### src/rtl/mioc_pulse_ctrl_if.sv
// Requester, pulse and readback bundle for the MIOC set/reset pulse controller.
// The master side drives requests and readback; the slave is the controller.
interface mioc_pulse_ctrl_if #(
    parameter int CHW = 2,
    parameter int NCH = 4
);
    logic           req_a;
    logic           req_b;
    logic           op_a;
    logic           op_b;
    logic [CHW-1:0] ch_a;
    logic [CHW-1:0] ch_b;
    logic [NCH-1:0] q_fb;
    logic           gnt_a;
    logic           gnt_b;
    logic [NCH-1:0] set_p;
    logic [NCH-1:0] rst_p;
    logic           busy;
    logic           done;
    logic           err;

    modport master (
        output req_a, req_b, op_a, op_b, ch_a, ch_b, q_fb,
        input  gnt_a, gnt_b, set_p, rst_p, busy, done, err
    );

    modport slave (
        input  req_a, req_b, op_a, op_b, ch_a, ch_b, q_fb,
        output gnt_a, gnt_b, set_p, rst_p, busy, done, err
    );
endinterface

### src/rtl/mioc_pulse_ctrl.sv
// Round-robin arbiter and pulse sequencer driving MIOC set/reset flops,
// with a fixed settle gap and a one-cycle readback check per operation.
module mioc_pulse_ctrl #(
    parameter int NCH = 4,
    parameter int CHW = 2,
    parameter int PW  = 2,
    parameter int GAP = 1
) (
    input  logic              clk,
    input  logic              rst_n,
    mioc_pulse_ctrl_if.slave  io
);
    typedef enum logic [1:0] {
        S_IDLE,
        S_PULSE,
        S_GAP,
        S_CHECK
    } state_e;

    localparam logic [3:0] PW_M1  = 4'(PW - 1);
    localparam logic [3:0] GAP_M1 = 4'(GAP - 1);

    state_e         state_q;
    logic [3:0]     cnt_q;
    logic           last_b_q;
    logic           op_q;
    logic [CHW-1:0] ch_q;
    logic           gnt_a_q;
    logic           gnt_b_q;
    logic [NCH-1:0] set_q;
    logic [NCH-1:0] rst_q;
    logic           busy_q;
    logic           done_q;
    logic           err_q;

    logic           win_b_d;
    logic           op_d;
    logic [CHW-1:0] ch_d;
    logic [NCH-1:0] sel_d;
    logic           err_d;

    // On a tie the requester not granted last wins.
    always_comb begin
        win_b_d = io.req_b;
        if (io.req_a && io.req_b) begin
            win_b_d = ~last_b_q;
        end
        op_d  = win_b_d ? io.op_b : io.op_a;
        ch_d  = win_b_d ? io.ch_b : io.ch_a;
        sel_d = '0;
        sel_d[ch_d] = 1'b1;
        err_d = io.q_fb[ch_q] != op_q;
    end

    always_ff @(posedge clk or negedge rst_n) begin
        if (!rst_n) begin
            state_q  <= S_IDLE;
            cnt_q    <= '0;
            last_b_q <= 1'b1;
            op_q     <= 1'b0;
            ch_q     <= '0;
            gnt_a_q  <= 1'b0;
            gnt_b_q  <= 1'b0;
            set_q    <= '0;
            rst_q    <= '0;
            busy_q   <= 1'b0;
            done_q   <= 1'b0;
            err_q    <= 1'b0;
        end else begin
            gnt_a_q <= 1'b0;
            gnt_b_q <= 1'b0;
            done_q  <= 1'b0;
            err_q   <= 1'b0;
            unique case (state_q)
                S_IDLE: begin
                    if (io.req_a || io.req_b) begin
                        state_q  <= S_PULSE;
                        cnt_q    <= PW_M1;
                        last_b_q <= win_b_d;
                        op_q     <= op_d;
                        ch_q     <= ch_d;
                        gnt_a_q  <= ~win_b_d;
                        gnt_b_q  <= win_b_d;
                        busy_q   <= 1'b1;
                        set_q    <= op_d ? sel_d : '0;
                        rst_q    <= op_d ? '0 : sel_d;
                    end
                end
                S_PULSE: begin
                    if (cnt_q == '0) begin
                        set_q <= '0;
                        rst_q <= '0;
                        if (GAP == 0) begin
                            state_q <= S_CHECK;
                            done_q  <= 1'b1;
                            err_q   <= err_d;
                        end else begin
                            state_q <= S_GAP;
                            cnt_q   <= GAP_M1;
                        end
                    end else begin
                        cnt_q <= cnt_q - 4'd1;
                    end
                end
                S_GAP: begin
                    if (cnt_q == '0) begin
                        state_q <= S_CHECK;
                        done_q  <= 1'b1;
                        err_q   <= err_d;
                    end else begin
                        cnt_q <= cnt_q - 4'd1;
                    end
                end
                S_CHECK: begin
                    state_q <= S_IDLE;
                    busy_q  <= 1'b0;
                end
                default: begin
                    state_q <= S_IDLE;
                    busy_q  <= 1'b0;
                end
            endcase
        end
    end

    assign io.gnt_a = gnt_a_q;
    assign io.gnt_b = gnt_b_q;
    assign io.set_p = set_q;
    assign io.rst_p = rst_q;
    assign io.busy  = busy_q;
    assign io.done  = done_q;
    assign io.err   = err_q;
endmodule

### src/flat_wrapper.sv
// flat-port wrapper written by rule: the top's interface ports become plain ports
module mioc_pulse_ctrl_flat 
#(
    parameter int NCH = 4,
    parameter int CHW = 2,
    parameter int PW  = 2,
    parameter int GAP = 1
)
  (clk, rst_n, io_req_a, io_req_b, io_op_a, io_op_b, io_ch_a, io_ch_b, io_q_fb, io_gnt_a, io_gnt_b, io_set_p, io_rst_p, io_busy, io_done, io_err);
  mioc_pulse_ctrl_if #(.CHW(CHW), .NCH(NCH)) io_i ();
  input  logic clk;
  input  logic rst_n;
  input wire logic [$bits(io_i.req_a)-1:0] io_req_a;
  input wire logic [$bits(io_i.req_b)-1:0] io_req_b;
  input wire logic [$bits(io_i.op_a)-1:0] io_op_a;
  input wire logic [$bits(io_i.op_b)-1:0] io_op_b;
  input wire logic [$bits(io_i.ch_a)-1:0] io_ch_a;
  input wire logic [$bits(io_i.ch_b)-1:0] io_ch_b;
  input wire logic [$bits(io_i.q_fb)-1:0] io_q_fb;
  output wire logic [$bits(io_i.gnt_a)-1:0] io_gnt_a;
  output wire logic [$bits(io_i.gnt_b)-1:0] io_gnt_b;
  output wire logic [$bits(io_i.set_p)-1:0] io_set_p;
  output wire logic [$bits(io_i.rst_p)-1:0] io_rst_p;
  output wire logic [$bits(io_i.busy)-1:0] io_busy;
  output wire logic [$bits(io_i.done)-1:0] io_done;
  output wire logic [$bits(io_i.err)-1:0] io_err;
  assign io_i.req_a = io_req_a;
  assign io_i.req_b = io_req_b;
  assign io_i.op_a = io_op_a;
  assign io_i.op_b = io_op_b;
  assign io_i.ch_a = io_ch_a;
  assign io_i.ch_b = io_ch_b;
  assign io_i.q_fb = io_q_fb;
  assign io_gnt_a = io_i.gnt_a;
  assign io_gnt_b = io_i.gnt_b;
  assign io_set_p = io_i.set_p;
  assign io_rst_p = io_i.rst_p;
  assign io_busy = io_i.busy;
  assign io_done = io_i.done;
  assign io_err = io_i.err;
  mioc_pulse_ctrl #(.NCH(NCH), .CHW(CHW), .PW(PW), .GAP(GAP)) u_core (.clk(clk), .rst_n(rst_n), .io(io_i));
endmodule
### config.mk
export PLATFORM = ihp-sg13g2
export DESIGN_NAME = mioc_pulse_ctrl_flat
export DESIGN_NICKNAME = d
export VERILOG_FILES = /design/src/rtl/mioc_pulse_ctrl_if.sv /design/src/rtl/mioc_pulse_ctrl.sv /design/src/flat_wrapper.sv
export SDC_FILE = /design/constraint.sdc
export NUM_CORES = 1
export LEC_CHECK = 0
export BUFFER_PORTS_ARGS = -buffer_cell sg13g2_buf_4
export CORE_MARGIN = 17
export CORE_UTILIZATION = 54
export CTS_CLUSTER_DIAMETER = 200
export DETAILED_ROUTE_END_ITERATION = 8
export GPL_ROUTABILITY_DRIVEN = 0
export PLACE_DENSITY = 0.82
export SYNTH_ARGS = -nofsm -noshare
export SYNTH_HDL_FRONTEND = slang
export SYNTH_SLANG_ARGS = --single-unit
export TNS_END_PERCENT = 1
### constraint.sdc
create_clock -name clk -period 1.39 [get_ports clk]
set_clock_uncertainty 0.15 [all_clocks]
set_input_delay 0.0695 -clock clk [delete_from_list [all_inputs] [get_ports clk]]
set_output_delay 0.0695 -clock clk [all_outputs]
set_load 0.02 [all_outputs]
### ihp-sg13g2_excerpts/config.mk
# From ihp-sg13g2/config.mk (excerpt)
# The design's config.mk overrides what is set with ?=.
export DONT_USE_CELLS += \
sg13g2_lgcp_1 \
sg13g2_sighold \
sg13g2_slgcp_1 \
sg13g2_dfrbp_2
export IO_PLACER_V ?= Metal2
export IO_PLACER_H ?= Metal3
export CORE_MARGIN ?= 17.5
export PLACE_DENSITY ?= 0.65
export MIN_ROUTING_LAYER    ?= Metal2
export MAX_ROUTING_LAYER    ?= Metal5
### ihp-sg13g2_excerpts/tech.lef
# From ihp-sg13g2/lef/sg13g2_tech.lef (excerpt)
LAYER Metal1
  TYPE ROUTING ;
  DIRECTION HORIZONTAL ;
  PITCH 0.42 ;
  WIDTH 0.16 ;
END Metal1
LAYER Metal2
  TYPE ROUTING ;
  DIRECTION VERTICAL ;
  PITCH 0.48 ;
  WIDTH 0.20 ;
END Metal2
LAYER Metal3
  TYPE ROUTING ;
  DIRECTION HORIZONTAL ;
  PITCH 0.42 ;
  WIDTH 0.20 ;
END Metal3
LAYER Metal4
  TYPE ROUTING ;
  DIRECTION VERTICAL ;
  PITCH 0.48 ;
  WIDTH 0.20 ;
END Metal4
LAYER Metal5
  TYPE ROUTING ;
  DIRECTION HORIZONTAL ;
  PITCH 0.42 ;
  WIDTH 0.20 ;
END Metal5
# From ihp-sg13g2/lef/sg13g2_stdcell.lef (excerpt)
SITE CoreSite
  CLASS CORE ;
  SIZE 0.48 BY 3.78 ;
END CoreSite
### ihp-sg13g2_excerpts/setRC.tcl
# From ihp-sg13g2/setRC.tcl (excerpt)
# kohm/um and pF/um, for estimates until the routed wires are extracted.
set_layer_rc -layer Metal2 -resistance 2.53519E-03 -capacitance 1.69121E-04
set_layer_rc -layer Metal3 -resistance 1.54329E-03 -capacitance 1.82832E-04
set_layer_rc -layer Metal4 -resistance 6.31424E-04 -capacitance 1.66454E-04
set_layer_rc -layer Metal5 -resistance 6.84051E-04 -capacitance 8.57431E-05
set_wire_rc -signal -resistance 2.07259E-03 -capacitance 1.73072E-04
set_wire_rc -clock -resistance 2.48603E-03 -capacitance 1.44812E-04
### ihp-sg13g2_excerpts/cells.lib
/* Excerpt of the cell library that the flow read, with its values unchanged. It holds, for a
   selection of cell families, the type with the most total area after synthesis of run 1. Some
   cells of the worst setup path after synthesis of run 1 are included. Some of that path's arcs
   have their delay table, with only the index points near the path's slews and loads. Of an arc's
   conditions, only those that set its delay on the path are kept. Further tables are examples, with
   their first few index points only. Other cells, attributes and tables are omitted. */
/* ihp-sg13g2/lib/sg13g2_stdcell_typ_1p20V_25C.lib */
library (sg13g2_stdcell_typ_1p20V_25C) {
  delay_model : table_lookup;
  capacitive_load_unit (1,pf);
  leakage_power_unit : "1pW";
  time_unit : "1ns";
  voltage_unit : "1V";
  nom_temperature : 25;
  nom_voltage : 1.2;
  operating_conditions (sg13g2_stdcell_typ_1p20V_25C) {
    process : 1;
    temperature : 25;
    voltage : 1.2;
  }
  power_lut_template (POWER_7x7ds1) {
    variable_1 : input_transition_time;
    variable_2 : total_output_net_capacitance;
  }
  lu_table_template (TIMING_DELAY_7x7ds1) {
    variable_1 : input_net_transition;
    variable_2 : total_output_net_capacitance;
  }
  power_lut_template (passive_POWER_7x1ds1) {
    variable_1 : input_transition_time;
  }
  cell (sg13g2_a21o_1) {
    area : 12.7008;
    cell_leakage_power : 158.296;
    pin (X) {
      direction : "output";
      function : "((A1*A2)+B1)";
      max_capacitance : 0.3;
      timing () {
        related_pin : "B1";
        timing_sense : positive_unate;
        timing_type : combinational;
        when : "(A1 * !A2)";
        cell_fall (TIMING_DELAY_7x7ds1) {
          index_1 ("0.0186, 0.0966");
          index_2 ("0.001, 0.0234");
          values ( \
            "0.0901402, 0.154753", \
            "0.12255, 0.187535" \
          );
        }
      }
      internal_power () {
        related_pin : "B1";
        rise_power (POWER_7x7ds1) {
          index_1 ("0.0186, 0.0966, 0.174");
          index_2 ("0.001, 0.0234");
          values ( \
            "0.0061412, 0.0065501", \
            "0.00579136, 0.00613839", \
            "0.00579832, 0.00602943" \
          );
        }
      }
    }
    pin (A1) {
      direction : "input";
      capacitance : 0.00271758;
    }
    pin (A2) {
      direction : "input";
      capacitance : 0.00280734;
    }
    pin (B1) {
      direction : "input";
      capacitance : 0.00263163;
    }
  }
  cell (sg13g2_and3_1) {
    area : 12.7008;
    cell_leakage_power : 146.662;
    pin (X) {
      direction : "output";
      function : "(A*B*C)";
      max_capacitance : 0.3;
      timing () {
        related_pin : "C";
        timing_sense : positive_unate;
        timing_type : combinational;
        cell_fall (TIMING_DELAY_7x7ds1) {
          index_1 ("0.0186, 0.0966");
          index_2 ("0.001, 0.0234");
          values ( \
            "0.0691248, 0.127808", \
            "0.107598, 0.167" \
          );
        }
      }
    }
    pin (A) {
      direction : "input";
      capacitance : 0.00253572;
    }
    pin (B) {
      direction : "input";
      capacitance : 0.00251441;
    }
    pin (C) {
      direction : "input";
      capacitance : 0.00252248;
    }
  }
  cell (sg13g2_buf_4) {
    area : 14.5152;
    pin (X) {
      direction : "output";
      function : "A";
      max_capacitance : 1.2;
      timing () {
        related_pin : "A";
        timing_sense : positive_unate;
        timing_type : combinational;
        cell_fall (TIMING_DELAY_7x7ds1) {
          index_1 ("0.0186, 0.0966");
          index_2 ("0.001, 0.0936");
          values ( \
            "0.0624446, 0.126646", \
            "0.0998451, 0.165055" \
          );
        }
      }
    }
    pin (A) {
      direction : "input";
      capacitance : 0.00370215;
    }
  }
  cell (sg13g2_dfrbpq_1) {
    area : 48.9888;
    cell_leakage_power : 510.516;
    pin (Q) {
      direction : "output";
      function : "IQ";
      max_capacitance : 0.3;
      timing () {
        related_pin : "CLK";
        timing_sense : non_unate;
        timing_type : rising_edge;
        cell_rise (TIMING_DELAY_7x7ds1) {
          index_1 ("0.0186, 0.0966");
          index_2 ("0.001, 0.0234, 0.039");
          values ( \
            "0.156312, 0.221556, 0.264872", \
            "0.193883, 0.259702, 0.303134" \
          );
        }
      }
    }
    pin (CLK) {
      direction : "input";
      capacitance : 0.00276968;
      internal_power () {
        rise_power (passive_POWER_7x1ds1) {
          index_1 ("0.0186, 0.0966, 0.174");
          values ( \
            "0.0110468, 0.0106605, 0.0106869" \
          );
        }
      }
    }
    pin (D) {
      direction : "input";
      capacitance : 0.00141962;
    }
    pin (RESET_B) {
      direction : "input";
      capacitance : 0.00508666;
    }
    ff (IQ,IQN) {
      clear : "RESET_B'";
      clocked_on : "CLK";
      next_state : "D";
    }
  }
  cell (sg13g2_nand3_1) {
    area : 9.072;
    cell_leakage_power : 87.1848;
    pin (Y) {
      direction : "output";
      function : "!(A*B*C)";
      max_capacitance : 0.3;
    }
    pin (A) {
      direction : "input";
      capacitance : 0.00287977;
    }
    pin (B) {
      direction : "input";
      capacitance : 0.00300949;
    }
    pin (C) {
      direction : "input";
      capacitance : 0.00297917;
    }
  }
  cell (sg13g2_nand3b_1) {
    area : 12.7008;
    pin (Y) {
      direction : "output";
      function : "!(!A_N*B*C)";
      max_capacitance : 0.3;
      timing () {
        related_pin : "A_N";
        timing_sense : positive_unate;
        timing_type : combinational;
        cell_fall (TIMING_DELAY_7x7ds1) {
          index_1 ("0.0186, 0.0966, 0.174");
          index_2 ("0.001, 0.0234");
          values ( \
            "0.0761481, 0.214057", \
            "0.107709, 0.245637", \
            "0.127132, 0.265134" \
          );
        }
      }
    }
    pin (A_N) {
      direction : "input";
      capacitance : 0.00222256;
    }
    pin (B) {
      direction : "input";
      capacitance : 0.00297309;
    }
    pin (C) {
      direction : "input";
      capacitance : 0.00298984;
    }
  }
  cell (sg13g2_o21ai_1) {
    area : 9.072;
    cell_leakage_power : 126.64;
    pin (Y) {
      direction : "output";
      function : "!((A1+A2)*B1)";
      max_capacitance : 0.3;
    }
    pin (A1) {
      direction : "input";
      capacitance : 0.00337155;
    }
    pin (A2) {
      direction : "input";
      capacitance : 0.0033406;
    }
    pin (B1) {
      direction : "input";
      capacitance : 0.00320963;
    }
  }
}
Word-level counts from Yosys, hierarchy flattened
Index checks and enable logic that the tools add are counted.
{ "op_classes": {"shift": 0, "mul": 0, "n_addsub": 1, "n_eq_ne": 8, "n_reduce_logical": 13, "n_bitwise": 2, "n_div": 0, "magnitude_cmp": 3, "n_mux": 32} }
{ "ops": {"columns": ["op", "n"], "rows": [
  ["4-bit 2-to-1 mux", 8],
  ["4-bit case mux with 2 select lines", 2],
  ["1-bit 2-to-1 mux", 13],
  ["4-bit case mux with 3 select lines", 1],
  ["3-bit AND reduction", 3],
  ["2-bit 2-to-1 mux", 4],
  ["2-bit case mux with 4 select lines", 1],
  ["2-bit by 3-bit < comparator with 1-bit output (second input constant)", 2],
  ["2-bit by 1-bit != test with 1-bit output (second input constant)", 3],
  ["2-bit equality test (second input constant)", 2],
  ["4-bit logical NOT", 1],
  ["2-bit AND reduction", 2],
  ["2-bit nonzero test", 2],
  ["4-bit by 1-bit subtractor with 4-bit output (second input constant)", 1],
  ["3-bit nonzero test", 1],
  ["1-bit binary-select mux with 2-bit select", 1],
  ["1-bit demux with 2-bit select", 1],
  ["2-bit by 1-bit equality test with 1-bit output (second input constant)", 1],
  ["2-bit by 1-bit greater-or-equal comparator with 1-bit output (second input constant)", 1],
  ["1-bit logical AND", 2],
  ["2-bit logical NOT", 1],
  ["2-bit != test (second input constant)", 1],
  ["1-bit inverter", 2],
  ["1-bit case mux with 2 select lines", 1],
  ["other kinds (2)", 2]
]} }
{ "word_totals": {"n_memories": 0, "mem_bits_rw": 0, "rom_bits": 0, "latchBits": 0, "out_inout_bits": 13, "in_bits": 14, "ff_bits": 23} }

Depth between registers and ports, before layout
Gate-level depths: netlist of run 1.
{ "depth": {"depth_word": 10, "depth_mapped": 6, "ltp_nobuf": 4} }

Least setup slack after synthesis of run 1
Ideal clock, no wire load.
{ "synth_path": {"path_type": "flip-flop to flip-flop", "start": "register u_core.state_q[0]", "end": "register u_core.set_q[1], in the netlist u_core.io.set_p[1]", "arrival_time_ns": 0.759, "slack_ns": 0.362, "setup_time_ns": 0.119, "path_stages_with_launch": 7, "path_buffers": 2, "cell_sequence": "dfrbpq_1 -> buf_16 -> nand2b_1 -> nand3b_1 -> buf_4 -> and3_1 -> a21o_1"} }
{ "synth_between": {"elab_chain_cells": 3, "word_cells_on_any_way": 7, "classes_between": "eq/ne (3); mux (1); reduce/logical (3)"} }
{ "synth_lines": {"columns": ["element", "line", "source"], "rows": [
  ["from (decl)", "mioc_pulse_ctrl.sv:23", "state_e state_q;"],
  ["from (signal assigned)", "mioc_pulse_ctrl.sv:57", "state_q <= S_IDLE;"],
  ["from (signal assigned)", "mioc_pulse_ctrl.sv:77", "state_q <= S_PULSE;"],
  ["from (signal assigned)", "mioc_pulse_ctrl.sv:94", "state_q <= S_CHECK;"],
  ["2-bit by 1-bit equality test with 1-bit output / 2-bit logical NOT (equally long branches)", "mioc_pulse_ctrl.sv:74", "unique case (state_q)"],
  ["2-bit by 1-bit != test with 1-bit output (no source line) / 2-bit nonzero test (equally long branches)", null, null],
  ["3-bit AND reduction (no source line)", null, null],
  ["to (signal assigned)", "mioc_pulse_ctrl.sv:85", "set_q <= op_d ? sel_d : '0;"],
  ["to (decl)", "mioc_pulse_ctrl.sv:30", "logic [NCH-1:0] set_q;"]
]} }
Parallel ways exist; a longest one is shown, timed or not.
A chain may end at the register's enable or synchronous reset.

Worst setup path after layout of run 1
{ "layout_path": {"start": "input port io_req_a", "end": "register u_core.set_q[0], in the netlist u_core.io.set_p[0]"} }
{ "layout_between": {"elab_chain_cells": 10, "word_cells_on_any_way": 15, "classes_between": "order compare (2); eq/ne (1); mux (8); reduce/logical (4)"} }
{ "layout_lines": {"columns": ["element", "line", "source"], "rows": [
  ["from (decl)", "flat_wrapper.sv:13", "input wire logic [$bits(io_i.req_a)-1:0] io_req_a;"],
  ["1-bit logical AND", "mioc_pulse_ctrl.sv:45", "if (io.req_a && io.req_b) begin"],
  ["1-bit 2-to-1 mux", "mioc_pulse_ctrl.sv:45", null],
  ["2-bit 2-to-1 mux", "mioc_pulse_ctrl.sv:49", "ch_d = win_b_d ? io.ch_b : io.ch_a;"],
  ["2-bit by 3-bit < comparator with 1-bit output (implied by the code) / 2-bit by 1-bit greater-or-equal comparator with 1-bit output (equally long branches)", "mioc_pulse_ctrl.sv:51", "sel_d[ch_d] = 1'b1;"],
  ["1-bit logical AND (implied by the code)", "mioc_pulse_ctrl.sv:51", null],
  ["1-bit 2-to-1 mux (implied by the code)", "mioc_pulse_ctrl.sv:51", null],
  ["1-bit demux with 2-bit select", "mioc_pulse_ctrl.sv:51", null],
  ["4-bit 2-to-1 mux", "mioc_pulse_ctrl.sv:85", null],
  ["4-bit 2-to-1 mux", "mioc_pulse_ctrl.sv:76", "if (io.req_a || io.req_b) begin"],
  ["4-bit case mux with 2 select lines", "mioc_pulse_ctrl.sv:74", null]
]} }
Parallel ways exist; a longest one is shown, timed or not. The select of a mux whose other input is x is not followed.

Use of the excerpt's cells after synthesis of run 1
{ "synth_cells_by_type": {"columns": ["cell", "n", "area_um2"], "rows": [
  ["dfrbpq_1", 23, 1126.7],
  ["a21o_1", 11, 139.7],
  ["o21ai_1", 9, 81.6],
  ["and3_1", 6, 76.2],
  ["nand3_1", 7, 63.5],
  ["buf_4", 1, 14.5],
  ["nand3b_1", 1, 12.7],
  ["types not in the excerpt (27)", 60, 660.3],
  ["all cells", 118, 2175.4]
]} }

Slew, load and delay along the worst setup path after synthesis of run 1
Ideal clock, no wire load.
{ "synth_launch": {"path_type": "flip-flop to flip-flop", "launch_clk_at_ns": 0.0000} }
{ "synth_path_arcs": {"columns": ["cell", "arc", "edges", "in_slew_ns", "load_pF", "cell_delay_ns"], "rows": [
  ["dfrbpq_1", "CLK->Q", "rise->rise", 0.0000, 0.0173, 0.1948],
  ["buf_16", "A->X", "rise->rise", 0.0798, 0.0328, 0.0919],
  ["nand2b_1", "B->Y", "rise->fall", 0.0250, 0.0108, 0.0816],
  ["nand3b_1", "A_N->Y", "fall->fall", 0.0759, 0.0036, 0.1150],
  ["buf_4", "A->X", "fall->fall", 0.0664, 0.0234, 0.1010],
  ["and3_1", "C->X", "fall->fall", 0.0341, 0.0026, 0.0809],
  ["a21o_1", "B1->X", "fall->fall", 0.0233, 0.0014, 0.0933]
]} }
{ "synth_path_end": {"arrival_time_ns": 0.7586, "t_required_ns": 1.1210, "slack_ns": 0.3624} }

==> reports/results.ini, run 1 <==
[cts]
cts_tree=built
cts_num_sinks=23
ctsResizeCount=0
root_buffer=buf_2
cts.htree.levels=2
clock_path_buffers=2
path_clk_slew_ns=0.07
cts-buffers-inserted=5
clkLatencyLatePin_ns=0.20
cts_setup_buffers=0

[worst_setup_path]
crit_required_ns=1.33
worst-path-buf-inv=2
critPathMaxStageDelay_ns=0.35
path_max_fanout=4
worst_setup_path_end_kind=register
slowest_stage=dlygate4sd3_1
path_delay_family=compound AO/OA/AOI/OAI gates
path_cells=dlygate4sd3_1, buf_4, nor2b_2, o21ai_1, a221oi_1, a21o_1
critPathLaunchType=primary input
crit_type=in -> reg
crit_arrival_ns=1.27

[floorplan]
coreArea_mm2=0.00380
io_pins=27
tap_cells=0
fp-row-count=16
die_y_um=97.5
die_w_um=97.5
start_util_pct=57.2
die-area_mm2=0.00950

[pwr]
peakVddDrop_mv=5.01
p_int_w=0.00167
leakage_nw=92.5
power_frac_comb_pct=34.2
power_density_mw_per_mm2=879
pwr-share-seq_pct=56.5
swShare_pct=28.1
clkPwrFrac_pct=9.4
power.switching_w=0.000650

[synthesis]
yosysSeqAreaShare_pct=51.8
syn_area_mm2=0.00218
synth_cell_types=34
syn_nets=132
ys_warn_count=1
ys_seq_elements=23
synth_cells=118
syn_area_per_cell_um2=18.4

[sta]
whs_ns=0.0285
grt_setup_unrepaired=false
fmax_mhz=753
setup_slack_ns=0.0621
period_minus_slack_ns=1.33
setup_viol=0
drv_slew=0
worstMarginPinSlew_ns=0.261
fin_tns_setup_ns=0
finalHoldViolCount=0
relSlewSlack_pct=89.6
drv_fanout=0
fin_crit_sh_pct=95.5

[global_routing]
grt_pass1_wl_mm=6.60
grt_overflow=0
use_metal3_pct=9.64
grt_pass1_vias=1066
top_usage_layer=Metal2
metal4_usage_pct=1.16
grt_max_degree=9
grt_use_total_pct=6.58
grtUsagemetal2_pct=16.6
grt_antenna_before_repair=0

[flow_run]
drv_cap=0

[place]
dp_hpwl_mm=3.35
dp.cells=148
dp_slack_ns=0.192
port_buffers=26

[final_layout]
diodes=0
drive_above_1_share_pct=24.7
stdcell_count=158
areaGrowthSynthToFinish_pct=21.1
final_common_cell=buf_4
layout_common_cells=26 x buf_4, 23 x dfrbpq_1, 11 x a21o_1
num-nets-final=173

[route]
route.detailed.drc=0
via_per_inst=6.61
wirelength_mm=4.18
antenna_left=0
drt_iter0_drc=103
num_vias=1044
firstDrtPassIters=4
wl_per_cell_um=26.5

[run_status]
status=finished clean

[hold_path]
hold_class=in -> reg

==> worst paths after layout <==
check                           slack, ns  cells after the start                from            endpoint
worst max-delay path                 0.06                      6            io_req_a  u_core.io.set_p[0]
worst max register to register       0.14                      4     u_core.cnt_q[0]  u_core.io.set_p[3]
min in group asynchronous            0.26                      2               rst_n      u_core.ch_q[0]
max in group asynchronous            0.53                      3               rst_n  u_core.io.rst_p[2]
worst min-delay path                 0.03                      4          io_ch_b[0]      u_core.ch_q[0]
worst min register to register       0.16                      2  u_core.io.rst_p[2]  u_core.io.rst_p[2]
==> state kept, by name (all words and copies together), names as in the netlist, 2 cells and up <==
name             flops
u_core.ch_q          2
u_core.cnt_q         4
u_core.io.rst_p      4
u_core.state_q       2
u_core.io.set_p      4
==> per-layer routing <==
| layer | routed length [um] | part of all wire (%) |
|---|---|---|
| Metal3 | 1730 | 41 |
| Metal4 | 379 | 9.1 |
| Metal2 | 2070 | 50 |
| Metal5 | 0 | 0 |
==> cells by family after synthesis <==
family | share of synthesized area, %
compound gates | 17.9
simple gates | 22.2
xor+xnor | 0.667
mux | 1.75
buf+inv | 5.67
flops | 51.8
==> cell usage after synthesis (all sizes together) <==
master,n,area (um2)
or4,1,14.5
inv,4,23.6
nand3,7,63.5
mux4,1,38.1
and3,6,76.2
a21oi,9,92.5
and4,1,14.5
or2,1,10.9
and2,4,36.3
dfrbpq,23,1130
nor4,2,21.8
nor3,2,18.1
xor2,1,14.5
a22oi,3,32.5
a21o,11,140
nand2,6,47.2
nand3b,1,12.7
a221oi,3,43.5
buf,5,99.8
nor2,7,54.4
nor2b,3,30.8
o21ai,9,81.6
nand2b,6,59.9
nand4,2,21.8
==> area by class of cell <==
| cell class | instances | area, um2 |
|---|---|---|
| clock buffer | 5 | 45.4 |
| clock inverter | 1 | 5.44 |
| fill | 173 | 1170 |
| inverter | 4 | 23.6 |
| multi-input combinational | 86 | 925 |
| sequential | 23 | 1130 |
| timing repair buffer | 39 | 508 |
==> power by group through the flow <==
stage               logic (W)  registers, W  clock network, W
floorplan            0.000534       0.00136                 0
global placement     0.000763       0.00132                 0
detailed placement   0.000784       0.00133                 0
CTS                  0.000792       0.00131          0.000222
global route         0.000864       0.00133          0.000247
finish               0.000792       0.00131          0.000217
==> worst register-to-register path, stage delays in order, from the launching register on <==
cell      delay, ns
dfrbpq_1       0.25
nor3_1         0.19
nand3b_1       0.29
and3_1         0.16
a21o_1         0.11
==> stage by stage <==
stage               utilization, %  total power, W  area [um2]
floorplan                        -         0.00190        2180
global placement              66.2         0.00208        2520
detailed placement            66.2         0.00211        2520
CTS                           68.8         0.00232        2620
global route                  69.3         0.00244        2630
finish                        69.3         0.00232        2630
==> what timing repair did <==
action / 4_1_cts / 5_1_grt
endpoints found under the hold margin: 2 / 2
hold buffers: 3 / 1
setup endpoints to repair: 0 / 0
Power figures use the tool's default switching activity.
==> run 2: changes to the inputs <==
HOLD_SLACK_MARGIN = 0.06   (was default)
TNS_END_PERCENT = 20   (was 1)
==> reports/results.ini, run 2 (synthesis gave the netlist of run 1 again) <==
[cts]
clock_path_buffers=2  ; unchanged
cts.htree.levels=2  ; unchanged
cts_tree=built  ; unchanged
cts-buffers-inserted=5  ; unchanged
root_buffer=buf_2  ; unchanged
cts_num_sinks=23  ; unchanged
clkLatencyLatePin_ns=0.20  ; about the same
path_clk_slew_ns=0.08  ; was 0.07 ns

[final_layout]
stdcell_count=165  ; was 158
diodes=0  ; unchanged
areaGrowthSynthToFinish_pct=26.0  ; was 21.1%
final_common_cell=buf_4  ; unchanged
num-nets-final=180  ; was 173
drive_above_1_share_pct=24.2  ; was 24.7%
layout_common_cells=26 x buf_4, 22 x dfrbpq_1, 11 x a21o_1  ; was 26 x buf_4, 23 x dfrbpq_1, 11 x a21o_1
fill_cells=167  ; was 173

[pwr]
peakVddDrop_mv=5.03  ; was 5.01 mV
leakage_nw=87.2  ; was 92.5 nW
power_density_mw_per_mm2=857  ; was 879 mW/mm2

[floorplan]
die_w_um=97.5  ; unchanged
fp-row-count=16  ; unchanged
die-area_mm2=0.00950  ; unchanged
start_util_pct=57.2  ; unchanged
die_y_um=97.5  ; unchanged
coreArea_mm2=0.00380  ; unchanged
tap_cells=0  ; unchanged
io_pins=27  ; unchanged

[hold_path]
min_path_cells=4  ; unchanged
hold_class=in -> reg  ; unchanged

[worst_setup_path]
critPathCapture=u_core.io.rst_p[1]  ; was u_core.io.set_p[0]
crit_type=in -> reg  ; unchanged
r2r_end=u_core.io.rst_p[1]  ; was u_core.io.set_p[3]
crit_arrival_ns=1.35  ; was 1.27 ns
critPathLaunchType=primary input  ; unchanged
worst_setup_path_end_kind=register  ; unchanged
rr_worst_depth=5  ; was 4
r2r_slack_ns=0.02  ; was 0.14 ns
path_max_fanout=5  ; was 4
critPathLaunch=io_req_a  ; unchanged
crit_required_ns=1.32  ; was 1.33 ns
r2r_start=u_core.last_b_q  ; was u_core.cnt_q[0]

[route]
wl_per_cell_um=27.3  ; was 26.5 um
antenna_left=0  ; unchanged
dr_wl_metal4_um=375  ; was 379 um
drt_iter0_drc=179  ; was 103
via_per_inst=6.47  ; was 6.61
firstDrtPassIters=4  ; unchanged
metal2Wirelength_mm=2.39  ; was 2.07 mm
wl_metal3_mm=1.73  ; about the same
route.detailed.drc=0  ; unchanged
num_vias=1068  ; was 1044
wirelength_mm=4.50  ; was 4.18 mm

[place]
dp_hpwl_mm=3.35  ; unchanged
port_buffers=26  ; unchanged
dp.cells=148  ; unchanged

[global_routing]
grt_pass1_wl_mm=7.01  ; was 6.60 mm
grt_antenna_before_repair=0  ; unchanged
grt_use_total_pct=7.00  ; was 6.58%
grt_overflow=0  ; unchanged
grt_max_degree=9  ; unchanged
grt_pass1_vias=1102  ; was 1066

[sta]
fmax_mhz=707  ; was 753 MHz
drv_slew=0  ; unchanged
drv_fanout=0  ; unchanged
grt_setup_unrepaired=true  ; was false
relSlewSlack_pct=90.0  ; was 89.6%
finalHoldViolCount=0  ; unchanged
setup_viol=2  ; was 0
worstMarginPinSlew_ns=0.252  ; was 0.261 ns
period_minus_slack_ns=1.42  ; was 1.33 ns
setup_slack_ns=-0.0251  ; was 0.0621 ns
fin_crit_sh_pct=102  ; was 95.5%
whs_ns=0.0815  ; was 0.0285 ns

[run_status]
violations=negative setup slack
status=finished, violations left  ; was finished clean

[flow_run]
drv_cap=0  ; unchanged

## run 2: layout make-up
class | instances | area [um2] | share of cell area [%]
Sequential cell | 23 | 1130 | 41.2
Multi-Input combinational cell | 86 | 925 | 33.8
Timing Repair Buffer | 46 | 613 | 22.4
Clock buffer | 5 | 45.4 | 1.65
Inverter | 4 | 23.6 | 0.860
Clock inverter | 1 | 5.44 | 0.199
## run 2: through the flow
stage	util [%]	power, W	worst slack (ns)	instance area (um2)	TNS, ns
final	72.1	0.00235	-0.0251	2740	-0.0486
after global routing	72.1	0.00247	-0.0157	2740	-0.0283
after CTS	71.9	0.00234	0.0397	2730	0
after detailed placement	66.2	0.00211	0.192	2520	0
after global placement	66.2	0.00208	0.213	2520	0
after floorplan	-	0.00190	0.362	2180	0
## run 2: critical path, stage by stage
cell and delay (ns):
dlygate4sd3_1 0.36, buf_4 0.09, nand2b_2 0.06, a21oi_1 0.07, dlygate4sd3_1 0.38, a221oi_1 0.16
a21o_1 0.16
## run 2: how the worst min path moves through the flow
stage	startpoint	to	slack [ns]
finish	io_ch_b[1]	u_core.ch_q[1]	0.08
global route	io_ch_b[1]	u_core.io.rst_p[2]	0.08
CTS	io_ch_b[1]	u_core.ch_q[1]	0.07
detailed placement	rst_n	u_core.ch_q[0]	0.10
global placement	rst_n	u_core.ch_q[0]	0.10
floorplan	rst_n	u_core.ch_q[0]	0.02
## run 2: repair_timing
item	4_1_cts	5_1_grt
setup endpoints to repair	0	3
setup buffers	0	1
hold buffers	10	0
gates resized for setup	0	1
hold endpoints to repair	9	0
## run 2: routing by layer
| metal | vias to the layer above | part of all wire (%) | GRT usage, % |
|---|---|---|---|
| Metal4 | 4 | 8.3 | 1.21 |
| Metal3 | 55 | 39 | 10.0 |
| Metal1 | 539 | - | - |
| Metal5 | - | 0.022 | 0 |
| Metal2 | 470 | 53 | 18.0 |
## run 2: power by group
part           switching [W]  internal, W
registers           0.000113      0.00120
logic               0.000413     0.000407
clock network       0.000141    0.0000745
==> run 3: changes to the inputs <==
CELL_PAD_IN_SITES_DETAIL_PLACEMENT = 1   (was default)
CELL_PAD_IN_SITES_GLOBAL_PLACEMENT = 2   (was default)
CORE_UTILIZATION = 36   (was 54)
PLACE_DENSITY = 0.81   (was 0.82)
==> reports/results.ini, run 3 (synthesis gave the netlist of run 1 again) <==
[run_status]
status=finished clean  ; was finished, violations left

[final_layout]
postLayoutCellArea_mm2=0.00271  ; was 0.00274 mm2
final_common_cell=buf_4  ; unchanged
drive_above_1_share_pct=24.2  ; about the same
diodes=0  ; unchanged
areaGrowthSynthToFinish_pct=24.6  ; was 26.0%
stdcell_count=161  ; was 165
layout_common_cells=31 x buf_4, 23 x dfrbpq_1, 11 x a21o_1  ; was 26 x buf_4, 22 x dfrbpq_1, 11 x a21o_1
num-nets-final=176  ; was 180
multi_input_area_um2=925  ; unchanged
regArea_mm2=0.00113  ; about the same
fill_cells=394  ; was 167

[global_routing]
grt_pass1_wl_mm=7.36  ; was 7.01 mm
grt_max_degree=9  ; unchanged
grt_antenna_before_repair=0  ; unchanged
grt_overflow=0  ; unchanged
grt_use_total_pct=5.46  ; was 7.00%
grt_pass1_vias=1135  ; was 1102

[floorplan]
die-area_mm2=0.0125  ; was 0.00950 mm2
die_y_um=112  ; was 97.5 um
die_w_um=112  ; was 97.5 um
coreArea_mm2=0.00584  ; was 0.00380 mm2
tap_cells=0  ; unchanged
fp-row-count=20  ; was 16
io_pins=27  ; unchanged
start_util_pct=37.2  ; was 57.2%

[hold_path]
hold_class=in -> reg  ; unchanged
hold_start=io_ch_a[0]  ; was io_ch_b[1]
min_path_cells=5  ; was 4
min_to=u_core.io.set_p[2]  ; was u_core.ch_q[1]

[pwr]
power.switching_w=0.000658  ; was 0.000667 W
clkPwrFrac_pct=11.8  ; was 9.2%
p_int_w=0.00174  ; was 0.00168 W
peakVddDrop_mv=7.37  ; was 5.03 mV
swShare_pct=27.5  ; was 28.4%
power_density_mw_per_mm2=883  ; was 857 mW/mm2
finalPower_w=0.00239  ; was 0.00235 W
power_frac_comb_pct=33.2  ; was 34.9%
leakage_nw=201  ; was 87.2 nW
pwr-share-seq_pct=55.0  ; was 55.9%

[worst_setup_path]
crit_type=in -> reg  ; unchanged
r2r_start=u_core.cnt_q[0]  ; was u_core.last_b_q
crit_arrival_ns=1.23  ; was 1.35 ns
critPathLaunchType=primary input  ; unchanged
crit_required_ns=1.31  ; was 1.32 ns
rr_worst_depth=4  ; was 5
path_cells=dlygate4sd3_1, buf_4, nor2b_2, o21ai_1, and4_1, a21o_1  ; was dlygate4sd3_1, buf_4, nand2b_2, a21oi_1, dlygate4sd3_1, a221oi_1, a21o_1
worst_setup_path_end_kind=register  ; unchanged
r2r_slack_ns=0.13  ; was 0.02 ns
path_max_fanout=4  ; was 5
worst-path-buf-inv=2  ; was 3
cp.depth=6  ; was 7
critPathMaxStageDelay_ns=0.37  ; was 0.38 ns
slowest_stage=dlygate4sd3_1  ; unchanged
r2r_end=u_core.io.set_p[1]  ; was u_core.io.rst_p[1]
path_delay_family=buffers and inverters  ; unchanged

[route]
antenna_left=0  ; unchanged
num_vias=1059  ; was 1068
wirelength_mm=4.52  ; was 4.50 mm
via_per_inst=6.58  ; was 6.47
route.detailed.drc=0  ; unchanged
drt_iter0_drc=65  ; was 179
wl_per_cell_um=28.0  ; was 27.3 um
firstDrtPassIters=4  ; unchanged

[cts]
cts_num_sinks=23  ; unchanged
clock_path_buffers=2  ; unchanged
cts.htree.levels=2  ; unchanged
cts_tree=built  ; unchanged
path_clk_slew_ns=0.04  ; was 0.08 ns
cts-buffers-inserted=5  ; unchanged
root_buffer=buf_4  ; was buf_2
ctsResizeCount=0  ; unchanged
clkLatencyLatePin_ns=0.19  ; was 0.20 ns

[sta]
drv_fanout=0  ; unchanged
grt_setup_unrepaired=false  ; was true
setup_viol=0  ; was 2
fin_crit_sh_pct=93.9  ; was 102%
relSlewSlack_pct=89.2  ; was 90.0%
period_minus_slack_ns=1.31  ; was 1.42 ns
drv_slew=0  ; unchanged
fmax_mhz=766  ; was 707 MHz
worstMarginPinSlew_ns=0.271  ; was 0.252 ns
finalHoldViolCount=0  ; unchanged
setup_slack_ns=0.0842  ; was -0.0251 ns
fin_tns_setup_ns=0  ; was -0.0486 ns

[place]
port_buffers=26  ; unchanged
dpl_cell_area_mm2=0.00251  ; was 0.00252 mm2
dp.cells=147  ; was 148
dp_slack_ns=0.151  ; was 0.192 ns
dp_hpwl_mm=3.58  ; was 3.35 mm

[flow_run]
drv_cap=0  ; unchanged

[run 3: cell types whose count changed in the layout (fill, tap and decap cells not counted), sizes merged]
cell	change
buf	-1
dlygate4sd3	-3
[run 3: cell type report]
type | count | share of cell area (%)
repair buffers | 42 | 20.5
flip-flops and latches | 23 | 41.6
clock buffers | 5 | 2.68
inverters | 4 | 0.870
clock inverters | 1 | 0.201
multi-input cells | 86 | 34.1
[run 3: worst max path at each step]
stage                                 start                 end  slack, ns
after floorplan           u_core.state_q[0]  u_core.io.set_p[1]       0.36
after global placement    u_core.state_q[1]  u_core.io.rst_p[3]       0.21
after detailed placement    u_core.cnt_q[0]  u_core.io.set_p[0]       0.15
after global routing               io_req_a  u_core.io.rst_p[0]      0.002
after CTS                          io_req_a  u_core.io.rst_p[0]       0.07
final                              io_req_a  u_core.io.rst_p[1]       0.08
[run 3: worst register-to-register path, stage by stage (launching register included)]
cell and delay [ns]:
dfrbpq_1 0.24, nor3_1 0.21, nand3b_1 0.28, and3_1 0.17
a21o_1 0.10
[run 3: what timing repair did]
action                     CTS  global route
hold endpoints to repair     9             0
setup buffers                0             1
hold buffers                 7             0
setup endpoints to repair    0             1
[run 3: power groups by stage]
stage,Sequential (W),Combinational [W],Clock (W)
2_1_floorplan,0.00136,0.000534,0
3_3_place_gp,0.00132,0.000779,0
3_5_place_dp,0.00133,0.000790,0
4_1_cts,0.00132,0.000808,0.000290
5_1_grt,0.00134,0.000891,0.000316
6_report,0.00132,0.000796,0.000282
[run 3: stage by stage]
step	utilization [%]	hold slack (ns)
detailed placement	43.0	0.104
floorplan	-	0.0165
global placement	43.0	0.104
CTS	46.3	0.0645
global route	46.4	0.0809
finish	46.4	0.0661
[run 3: routing by layer]
layer | wire length [um] | track usage, % | vias up
Metal4 | 105 | 0 | 0
Metal2 | 2570 | 15.0 | 506
Metal3 | 1840 | 7.81 | 19
Metal1 | - | - | 534
Metal5 | 0 | 0 | -
